### config.mk
export PLATFORM = asap7
export DESIGN_NAME = counter_seq_monitor_flat
export DESIGN_NICKNAME = d
export VERILOG_FILES = /design/src/rtl/counter_seq_monitor_if.sv /design/src/rtl/counter_seq_monitor.sv /design/src/flat_wrapper.sv
export SDC_FILE = /design/constraint.sdc
export NUM_CORES = 1
export LEC_CHECK = 0
export BUFFER_PORTS_ARGS = -buffer_cell BUFx2_ASAP7_75t_R
export CORE_MARGIN = 1
export CORE_UTILIZATION = 57
export CORNER = TC
export DETAILED_ROUTE_END_ITERATION = 12
export GPL_TIMING_DRIVEN = 1
export HOLD_SLACK_MARGIN = 8.0
export PLACE_DENSITY = 0.84
export SLEW_MARGIN = 20
export SYNTH_ARGS = -nofsm -noshare
export SYNTH_HDL_FRONTEND = slang
export SYNTH_SLANG_ARGS = --single-unit
### constraint.sdc
# times in ps, capacitances in fF
create_clock -name clk -period 360 [get_ports clk]
set_input_delay 72 -clock clk [delete_from_list [all_inputs] [get_ports clk]]
set_output_delay 72 -clock clk [all_outputs]
set_load 0.5 [all_outputs]
### src/rtl/counter_seq_monitor_if.sv
// ---------------------------------------------------------------------------
// counter_seq_monitor_if
//   Groups the monitored counter bus with the monitor's status outputs.
//
//   Parameters:
//     WIDTH      width of the monitored counter bus
//
//   Signals:
//     counter    monitored counter value (driven by the counter side)
//     locked     level: sequence tracked and consistent
//     error      one-cycle pulse per detected step violation
//     fault      level: violation seen since last lock/reset
//     err_count  saturating 8-bit violation tally
//
//   Modports:
//     master     counter side: drives counter, observes status
//     slave      monitor side: samples counter, drives status
// ---------------------------------------------------------------------------
interface counter_seq_monitor_if #(
    parameter int WIDTH = 4
);
    logic [WIDTH-1:0] counter;
    logic             locked;
    logic             error;
    logic             fault;
    logic [7:0]       err_count;

    modport master (
        output counter,
        input  locked,
        input  error,
        input  fault,
        input  err_count
    );

    modport slave (
        input  counter,
        output locked,
        output error,
        output fault,
        output err_count
    );
endinterface

### src/rtl/counter_seq_monitor.sv
// ---------------------------------------------------------------------------
// counter_seq_monitor
//   Sampling-side checker for a free-running binary counter. Every rising
//   edge the counter bus is compared with (previous sample + 1) mod 2^WIDTH.
//   The monitor acquires lock after LOCK_CNT consecutive correct steps,
//   pulses error for each step violation while locked, and keeps an 8-bit
//   saturating violation tally.
//
//   Parameters:
//     WIDTH     width of the monitored counter bus (default 4)
//     LOCK_CNT  consecutive correct steps needed for lock, 1..15 (default 2)
//
//   Ports:
//     clk       rising-edge clock shared with the monitored counter
//     reset     synchronous, active-high reset
//     bus       counter_seq_monitor_if.slave (counter in; locked, error,
//               fault, err_count out; all outputs registered)
//
//   Build option:
//     COUNTER_SEQ_MONITOR_STICKY_EN
//       defined   : a violation while locked moves to a terminal FAULT state;
//                   fault latches until reset and every later mismatch is
//                   counted.
//       undefined : a violation while locked drops back to acquisition;
//                   fault clears when lock is regained and mismatches during
//                   acquisition are not counted.
// ---------------------------------------------------------------------------
module counter_seq_monitor #(
    parameter int WIDTH    = 4,
    parameter int LOCK_CNT = 2
) (
    input  logic                  clk,
    input  logic                  reset,
    counter_seq_monitor_if.slave  bus
);

    typedef enum logic [1:0] {
        S_IDLE    = 2'd0,
        S_ACQUIRE = 2'd1,
        S_LOCKED  = 2'd2
`ifdef COUNTER_SEQ_MONITOR_STICKY_EN
        ,
        S_FAULT   = 2'd3
`endif
    } state_t;

    localparam logic [3:0] LOCK_TGT = 4'(LOCK_CNT);

    state_t           state_q, state_n;
    logic [WIDTH-1:0] prev_q;
    logic [3:0]       streak_q, streak_n;
    logic             locked_q, locked_n;
    logic             error_q, error_n;
    logic             fault_q, fault_n;
    logic [7:0]       err_count_q, err_count_n;

    logic [WIDTH-1:0] expected;
    logic             match;
    logic [3:0]       streak_inc;
    logic [7:0]       err_count_sat;

    // Truncation to WIDTH makes the all-ones -> zero wrap a legal step.
    assign expected      = prev_q + WIDTH'(1);
    assign match         = (bus.counter == expected);
    // streak never exceeds LOCK_CNT-1 (<= 14) while acquiring, so no overflow.
    assign streak_inc    = streak_q + 4'd1;
    assign err_count_sat = (err_count_q == 8'hFF) ? err_count_q : err_count_q + 8'd1;

    // NOTE: every signal written here gets a default first, so no path
    // through the case statement can leave one unassigned and infer a latch.
    always_comb begin
        state_n     = state_q;
        streak_n    = streak_q;
        locked_n    = locked_q;
        error_n     = 1'b0;
        fault_n     = fault_q;
        err_count_n = err_count_q;

        case (state_q)
            S_IDLE: begin
                // First edge out of reset only captures a reference sample.
                streak_n = '0;
                state_n  = S_ACQUIRE;
            end

            S_ACQUIRE: begin
                if (match) begin
                    if (streak_inc == LOCK_TGT) begin
                        state_n  = S_LOCKED;
                        locked_n = 1'b1;
                        fault_n  = 1'b0;
                        streak_n = '0;
                    end else begin
                        streak_n = streak_inc;
                    end
                end else begin
                    // Unlocked mismatches restart acquisition silently.
                    streak_n = '0;
                end
            end

            S_LOCKED: begin
                if (!match) begin
                    error_n     = 1'b1;
                    err_count_n = err_count_sat;
                    fault_n     = 1'b1;
                    locked_n    = 1'b0;
                    streak_n    = '0;
`ifdef COUNTER_SEQ_MONITOR_STICKY_EN
                    state_n     = S_FAULT;
`else
                    state_n     = S_ACQUIRE;
`endif
                end
            end

`ifdef COUNTER_SEQ_MONITOR_STICKY_EN
            S_FAULT: begin
                // Terminal until reset: keep checking and counting.
                if (!match) begin
                    error_n     = 1'b1;
                    err_count_n = err_count_sat;
                end
            end
`endif

            default: begin
                state_n = S_IDLE;
            end
        endcase
    end

    // NOTE: sequential state uses non-blocking assignments so all registers
    // update from the same pre-edge values, independent of statement order.
    always_ff @(posedge clk) begin
        if (reset) begin
            state_q     <= S_IDLE;
            prev_q      <= '0;
            streak_q    <= '0;
            locked_q    <= 1'b0;
            error_q     <= 1'b0;
            fault_q     <= 1'b0;
            err_count_q <= '0;
        end else begin
            state_q     <= state_n;
            prev_q      <= bus.counter;
            streak_q    <= streak_n;
            locked_q    <= locked_n;
            error_q     <= error_n;
            fault_q     <= fault_n;
            err_count_q <= err_count_n;
        end
    end

    assign bus.locked    = locked_q;
    assign bus.error     = error_q;
    assign bus.fault     = fault_q;
    assign bus.err_count = err_count_q;

endmodule

### src/flat_wrapper.sv
// flat-port wrapper written by rule: the top's interface ports become plain ports
module counter_seq_monitor_flat 
#(
    parameter int WIDTH    = 4,
    parameter int LOCK_CNT = 2
)
  (clk, reset, bus_counter, bus_locked, bus_error, bus_fault, bus_err_count);
  counter_seq_monitor_if #(.WIDTH(WIDTH)) bus_i ();
  input  logic clk;
  input  logic reset;
  input wire logic [$bits(bus_i.counter)-1:0] bus_counter;
  output wire logic [$bits(bus_i.locked)-1:0] bus_locked;
  output wire logic [$bits(bus_i.error)-1:0] bus_error;
  output wire logic [$bits(bus_i.fault)-1:0] bus_fault;
  output wire logic [$bits(bus_i.err_count)-1:0] bus_err_count;
  assign bus_i.counter = bus_counter;
  assign bus_locked = bus_i.locked;
  assign bus_error = bus_i.error;
  assign bus_fault = bus_i.fault;
  assign bus_err_count = bus_i.err_count;
  counter_seq_monitor #(.WIDTH(WIDTH), .LOCK_CNT(LOCK_CNT)) u_core (.clk(clk), .reset(reset), .bus(bus_i));
endmodule
==> flow_metrics.py, run 1 <==
metrics = {
    "run_status": {
        "outcome": "complete, no violations",
    },
    "detailed_routing": {
        "dr_wl_m4_um": 20,
        "drt-total-wl_um": 279,
        "num_vias": 1216,
        "route.detailed.drc": 0,
        "route.m3.wl_um": 142,
        "drt_iter0_drc": 39,
        "ant_nets": 0,
        "drt-m2-wl_um": 111,
        "first_pass_iters": 2,
        "wl_per_cell_um": 1.45,
        "viasPerCell": 6.33,
    },
    "clock_network": {
        "cts_tree": "done",
        "clkSinkCount": 21,
        "cts_post_setup_buffers_inserted": 0,
        "cts-root-buf": "BUFx2",
        "insertion_delay_ps": 47,
        "cts_resized": 0,
        "hold_buffers": 0,
        "cts_buffer_depth": 2,
        "clkSlewWorstSetupHoldPaths_ps": 36,
        "cts_buffers": 3,
        "htreeDepth": 1,
    },
    "timing": {
        "hold_violations": 0,
        "final.setup.tns_ps": 0,
        "rsz0062_at_grt": "false",
        "hold_slack_ps": 39.8,
        "slew_headroom_pct": 58.8,
        "fin_crit_ps": 280,
        "fmax_ghz": 3.57,
        "slew_violations": 0,
        "worst_pin_slew_ps": 132,
        "post-route-period-util_pct": 77.8,
        "fin_worst_skew_ps": 3.73,
        "setup_violations": 0,
    },
    "floorplanning": {
        "rows": 20,
        "floorplan.initialDensity_pct": 58.2,
        "die_area_sq_um": 56.0,
        "io_pins": 17,
        "die_x_um": 7.48,
        "die_y_um": 7.48,
        "core_area_sq_um": 29.5,
    },
    "cells_and_area": {
        "antenna_cells": 0,
        "finalNonFillerCells": 192,
        "areaGrowthSynthToFinish_pct": 12.7,
        "nets": 159,
        "post-route-util_pct": 65.5,
        "final_area_sq_um": 19.3,
        "drive_above_1_share_pct": 31.6,
    },
    "grt": {
        "overflow": 0,
        "grt_max_degree": 21,
        "grt_pass1_vias": 1176,
        "grt_use_total_pct": 6.29,
        "grt_pass1_wl_um": 485,
    },
    "yosys": {
        "synthCells": 138,
        "yosysTopAreaCellShare_pct": 35.7,
        "synth_top_cells_by_count": "DFFHQNx1 (21), INVx1 (20), AND3x1 (13)",
        "synth_largest_area_cell": "DFFHQNx1",
        "ys_seq_elements": 21,
        "synth.distinct_cells": 27,
        "ys.flop_type": "DFFHQNx1",
        "yosysMostFrequentCell": "DFFHQNx1",
        "synthesis.nets": 144,
        "yosys_warnings": 1,
        "synth.area.top_cells": "DFFHQNx1 (36%), AND3x1 (6.6%), INVx1 (5.1%), AO21x1 (4.6%), NAND2x1 (4.6%)",
        "synthArstFlopShare_pct": 0,
        "netlist_area_sq_um": 17.1,
        "yosysSeqAreaShare_pct": 35.7,
        "syn_avg_cell_area_sq_um": 0.124,
    },
    "setup_path": {
        "critPathRequiredTime_ps": 397,
        "path_class": "reg2reg",
        "arrival_ps": 317,
        "cp-start-kind": "flop",
        "crit_path_end_kind": "flop",
        "crit_fanout": 10,
    },
    "pwr": {
        "p_leak_nw": 17.3,
        "peakVddDrop_v": 0.00321,
        "powerDensity_nw_per_um2": 5930,
    },
    "place": {
        "portBuffers": 16,
        "place_congestion": 0.471,
        "dpl.hpwl_um": 210,
        "dp.cells": 188,
        "placed_area_sq_um": 19.0,
    },
    "flow_run": {
        "cap_viol_max_count": 0,
    },
    "min_path": {
        "min-delay-path-class": "in2reg",
    },
}
where the power goes:
group          internal, W  leakage (nW)  switching [W]
registers        0.0000689          4.64     0.00000107
clock network    0.0000114         0.273      0.0000210
logic           0.00000505          12.3     0.00000710
total            0.0000854          17.3      0.0000291
registers in the layout, indices dropped and copies added (netlist names):
register              flops
u_core.bus.err_count      8
u_core.bus.error          1
u_core.bus.fault          1
u_core.bus.locked         1
u_core.prev_q             4
u_core.state_q            2
u_core.streak_q           4
layout make-up:
cell class,count,area (sq um)
clock buffer,4,0.292
multi-input combinational,90,9.59
timing repair buffer,17,1.25
sequential,21,6.12
inverter,20,0.875
fill,179,10.1
tap,40,1.17
logic make-up after synthesis:
group	share of synthesized area, %
AND/OR/NAND/NOR	31.3
AO/OA/AOI/OAI	20.0
flip-flops	35.7
XOR/XNOR	4.68
buffers and inverters	8.26
placed cells by master, fill, tap and decap left out, types with 2 or more instances in the layout:
cell type,n
INVx1,20
NAND2x1,9
DFFHQNx1,21
AO32x1,3
AND5x1,4
NOR2x1,8
XNOR2x2,4
AND2x2,7
OA211x2,5
OA21x2,5
AND3x1,13
AOI211x1,3
AND4x1,6
OR3x1,3
OR4x1,2
AO21x1,9
BUFx2,20
per-stage QoR:
step                 power, W  worst slack [ps]
floorplan           0.0000838              88.5
global placement    0.0000850              63.3
detailed placement  0.0000853              55.9
CTS                  0.000115              79.4
global route         0.000117              72.3
finish               0.000115              79.9
worst max-delay path, cell delays in order (launching register included):
cell	delay [ps]
DFFHQNx1	71
OR2x4	35
XNOR2x2	39
AOI211x1	52
AND5x1	52
OR3x1	18
metal layers:
layer  vias to the layer above  GRT usage [%]  part of all wire [%]
M7                           -              0                     0
M6                           0              0                     0
M1                         509              -                     -
M3                          62           13.0                    51
M2                         633           13.9                    40
M5                           0           1.70                   2.2
M4                          12           1.89                   7.2
path summary, 6_finish.rpt:
| path | start | to | slack (ps) | cells past startpoint |
|---|---|---|---|---|
| worst max-delay path | u_core.prev_q[0] | u_core.streak_q[1] | 80 | 5 |
| worst min-delay path | reset | u_core.bus.fault | 40 | 2 |
| worst max register to register | u_core.prev_q[0] | u_core.streak_q[1] | 80 | 5 |
| worst min register to register | u_core.bus.err_count[7] | u_core.bus.err_count[7] | 68 | 2 |
Power figures use the tool's default switching activity.
==> run 2: changes to the inputs <==
- clock period: 360 -> 290 ps (I/O delays scaled with it)
==> run 2 against run 1 <==
Net effect: clock skew rose by 0.76 ps; largest cell class unchanged; sequential share of layout area shrank 0.50 points; setup slack worse by 64 ps; largest power group unchanged.
==> flow_metrics.py, run 2 (synthesized netlist as in run 1, its figures left out) <==
metrics = {
    "run_status": {
        "outcome": "complete, no violations",
    },
    "timing": {
        "rsz0062_at_grt": "false",
        "fin_worst_skew_ps": 4.49,
        "fin_crit_ps": 274,
        "hold_violations": 0,
        "slew_headroom_pct": 70.1,
        "slew_violations": 0,
        "final.setup.tns_ps": 0,
        "post-route-period-util_pct": 94.4,
        "setup_violations": 0,
        "worst_pin_slew_ps": 95.7,
        "fmax_ghz": 3.65,
    },
    "min_path": {
        "min-delay-path-class": "in2reg",
    },
    "detailed_routing": {
        "first_pass_iters": 4,
        "ant_nets": 0,
        "num_vias": 1244,
        "dr.max_layer_used": "M5",
        "wl_per_cell_um": 1.45,
        "drt_iter0_drc": 62,
        "route.detailed.drc": 0,
        "drt-total-wl_um": 282,
        "route.m3.wl_um": 146,
        "dr_wl_m4_um": 21,
        "drt-m2-wl_um": 108,
        "viasPerCell": 6.41,
    },
    "pwr": {
        "p_int_w": 0.000117,
        "seq_power_share_pct": 56.2,
        "clockPowerShare_pct": 33.5,
        "p_total_w": 0.000155,
        "switching_share_pct": 24.0,
        "p_leak_nw": 17.8,
        "powerDensity_nw_per_um2": 7880,
        "peakVddDrop_v": 0.00536,
        "combPwrFrac_pct": 10.3,
        "p_sw_w": 0.0000371,
    },
    "grt": {
        "grt_use_total_pct": 6.11,
        "overflow": 0,
        "grt_max_degree": 17,
        "grt_pass1_wl_um": 467,
        "grt_pass1_vias": 1162,
    },
    "clock_network": {
        "hold_buffers": 0,
        "cts_post_setup_buffers_inserted": 0,
        "clkSlewWorstSetupHoldPaths_ps": 38,
        "insertion_delay_ps": 48,
        "cts_buffers": 3,
        "clkSinkCount": 21,
        "cts_buffer_depth": 2,
        "cts_resized": 0,
        "htreeDepth": 1,
        "cts_tree": "done",
        "cts-root-buf": "BUFx2",
    },
    "floorplanning": {
        "floorplan.initialDensity_pct": 58.2,
        "core_area_sq_um": 29.5,
        "die_x_um": 7.48,
        "rows": 20,
        "die_area_sq_um": 56.0,
        "die_y_um": 7.48,
        "io_pins": 17,
    },
    "cells_and_area": {
        "nets": 161,
        "antenna_cells": 0,
        "layout_commonest_cell": "DFFHQNx1",
        "layout_common_cells": "DFFHQNx1 (21), INVx1 (20), BUFx2 (19)",
        "areaGrowthSynthToFinish_pct": 14.5,
        "largest_reg_flops": 8,
        "finalNonFillerCells": 194,
        "drive_above_1_share_pct": 32.5,
    },
    "place": {
        "dp.cells": 190,
        "portBuffers": 16,
        "place_congestion": 0.495,
        "dpl.hpwl_um": 217,
    },
    "setup_path": {
        "path_class": "reg2reg",
        "crit_slowest_cell": "DFFHQNx1",
        "crit_fanout": 9,
        "crit_path_end_kind": "flop",
        "critPathRequiredTime_ps": 327,
        "arrival_ps": 310,
        "cp_slowest_stage_delay_ps": 71,
        "cp-start-kind": "flop",
        "crit_chain": "OR2x4 -> XNOR2x2 -> AOI211x1 -> AND5x1 -> OR3x1",
    },
    "flow_run": {
        "cap_viol_max_count": 0,
    },
}
-- run 2: final cells by class --
cell class | count | area, sq um
fill | 165 | 9.84
multi-input combinational | 90 | 9.59
sequential | 21 | 6.12
timing repair buffer | 19 | 1.43
tap | 40 | 1.17
inverter | 20 | 0.875
clock buffer | 4 | 0.423
-- run 2: per-stage QoR --
| step | setup slack (ps) | utilization (%) | area, sq um | hold slack [ps] |
|---|---|---|---|---|
| 2_1_floorplan | 26.8 | - | 17.1 | 65.0 |
| 3_3_place_gp | 12.4 | 65.1 | 19.2 | 68.5 |
| 3_5_place_dp | 8.15 | 65.1 | 19.2 | 70.6 |
| 4_1_cts | 16.0 | 66.6 | 19.6 | 24.6 |
| 5_1_grt | 5.74 | 66.6 | 19.6 | 22.1 |
| 6_report | 16.2 | 66.6 | 19.6 | 25.4 |
-- run 2: power by group through the flow --
stage / combinational (W) / sequential [W] / clock, W
floorplan: 0.0000138 / 0.0000902 / 0
global placement: 0.0000155 / 0.0000906 / 0
detailed placement: 0.0000159 / 0.0000906 / 0
CTS: 0.0000159 / 0.0000868 / 0.0000521
global route: 0.0000165 / 0.0000869 / 0.0000546
finish: 0.0000160 / 0.0000868 / 0.0000518
-- run 2: final timing paths --
path / start / end / slack [ps] / depth (start not counted)
worst min register to register: u_core.bus.err_count[7] / u_core.bus.err_count[7] / 69 / 2
worst max register to register: u_core.prev_q[0] / u_core.streak_q[1] / 16 / 5
worst min-delay path: bus_counter[2] / u_core.prev_q[2] / 25 / 2
worst max-delay path: u_core.prev_q[0] / u_core.streak_q[1] / 16 / 5
-- run 2: critical path: cells and delay by family (launching register included) --
family,cells,cell delay [ps]
AOI/OAI and AO/OA,1,47
xor gates and xnor gates,1,40
DFF,1,71
and+or+nand+nor,3,103
-- run 2: metal layers --
metal  vias up  track usage, %
M5           0            1.63
M2         653            12.8
M7           -               0
M3          67            13.1
M6           0               0
M1         513               -
M4          11            1.96
==> run 3: changes to the inputs <==
- CORE_MARGIN: 1 -> 2
==> run 3 against run 2 <==
Net effect: via count is 2.0% higher; non-clock buffer count is 1 higher; cell area is 0.15% higher; total power is 0.72% higher; critical path depth is 1 higher; hold slack worse by 0.14 ps.
==> flow_metrics.py, run 3 (synthesized netlist as in run 1, its figures left out) <==
metrics = {
    "detailed_routing": {
        "drt-total-wl_um": 303,
        "ant_nets": 0,
        "dr_wl_m4_um": 31,
        "wl_per_cell_um": 1.57,
        "viasPerCell": 6.58,
        "drt_iter0_drc": 25,
        "route.detailed.drc": 0,
        "route.m3.wl_um": 151,
        "drt-m2-wl_um": 112,
        "first_pass_iters": 3,
        "num_vias": 1269,
    },
    "place": {
        "place_congestion": 0.484,
        "placed_area_sq_um": 19.2,
        "dpl.hpwl_um": 235,
        "portBuffers": 16,
    },
    "setup_path": {
        "arrival_ps": 306,
        "critPathRequiredTime_ps": 328,
        "worstSetupStartpoint": "u_core.prev_q[1]",
        "crit_fanout": 16,
        "crit_path_end_kind": "flop",
        "cp-start-kind": "flop",
        "path_class": "reg2reg",
        "reg2reg_from": "u_core.prev_q[1]",
    },
    "clock_network": {
        "hold_buffers": 0,
        "htreeDepth": 1,
        "cts_post_setup_buffers_inserted": 0,
        "clkSinkCount": 21,
        "cts_resized": 0,
        "cts_buffer_depth": 2,
        "cts_tree": "done",
        "cts-root-buf": "BUFx2",
        "clkSlewWorstSetupHoldPaths_ps": 38,
        "cts_buffers": 3,
        "insertion_delay_ps": 48,
    },
    "cells_and_area": {
        "final_area_sq_um": 19.6,
        "nFillCells": 150,
        "layout_commonest_cell": "DFFHQNx1",
        "nets": 162,
        "layout_common_cells": "DFFHQNx1 (21), INVx1 (20), BUFx2 (19)",
        "areaGrowthSynthToFinish_pct": 14.6,
        "drive_above_1_share_pct": 32.9,
        "antenna_cells": 0,
        "largest_reg_flops": 8,
    },
    "timing": {
        "slew_headroom_pct": 65.5,
        "rsz0062_at_grt": "false",
        "worst_pin_slew_ps": 111,
        "slew_violations": 0,
        "fin_worst_skew_ps": 3.53,
        "post-route-period-util_pct": 92.7,
        "fin_crit_ps": 269,
        "hold_slack_ps": 25.3,
        "setup_violations": 0,
        "hold_violations": 0,
        "final.setup.tns_ps": 0,
        "fmax_ghz": 3.72,
    },
    "pwr": {
        "powerDensity_nw_per_um2": 7930,
        "peakVddDrop_v": 0.00403,
        "p_leak_nw": 17.9,
    },
    "floorplanning": {
        "die_x_um": 9.48,
        "die_area_sq_um": 89.9,
        "rows": 19,
        "io_pins": 17,
        "core_area_sq_um": 27.7,
        "floorplan.initialDensity_pct": 61.8,
        "die_y_um": 9.48,
    },
    "grt": {
        "grt_pass1_vias": 1192,
        "grt_use_total_pct": 4.26,
        "overflow": 0,
        "grt_max_degree": 17,
        "grt_pass1_wl_um": 519,
    },
    "min_path": {
        "worst_hold_startpoint": "bus_counter[2]",
        "min-delay-path-class": "in2reg",
    },
    "run_status": {
        "outcome": "complete, no violations",
    },
    "flow_run": {
        "cap_viol_max_count": 0,
    },
}
==> run 3: critical path, stage by stage (launching register included) <==
cell and delay (ps):
DFFHQNx1 66, XOR2x2 36, NAND3x1 22, BUFx3 24, AO211x2 54, AND4x1 39
AO21x1 17
==> run 3: per-stage QoR <==
step | util [%] | total power, W | instances | setup WS, ps
finish | 70.9 | 0.000156 | 193 | 21.3
global route | 70.9 | 0.000159 | 193 | 12.1
CTS | 70.9 | 0.000156 | 193 | 22.8
detailed placement | 69.4 | 0.000107 | 189 | 9.20
global placement | 69.4 | 0.000107 | 189 | 15.7
floorplan | - | 0.000104 | 138 | 26.8
==> run 3: final cells by class <==
type	count	area [sq um]	share of cell area [%]
multi-input combinational	90	9.59	48.8
clock buffer	4	0.423	2.15
sequential	21	6.12	31.2
timing repair buffer	20	1.52	7.72
tap	38	1.11	5.64
inverter	20	0.875	4.45
==> run 3: final timing paths <==
path / end / slack (ps) / cells after the start
setup / recovery: u_core.bus.err_count[6] / 21 / 6
hold / removal: u_core.prev_q[2] / 25 / 2
setup reg to reg: u_core.bus.err_count[6] / 21 / 6
hold reg to reg: u_core.bus.err_count[7] / 68 / 2
==> run 3: power by group <==
group | leakage, nW | switching [W] | internal (W)
Combinational | 12.8 | 0.00000922 | 0.00000711
Clock | 0.512 | 0.0000273 | 0.0000251
Sequential | 4.64 | 0.00000129 | 0.0000855
==> run 3: layer usage <==
metal	vias to the layer above	part of all wire, %	global-route usage [%]
M1	515	-	-
M2	661	37	8.87
M3	81	50	8.79
M4	12	10	1.86
M5	0	2.3	1.10
M6	0	0	0
M7	-	0	0
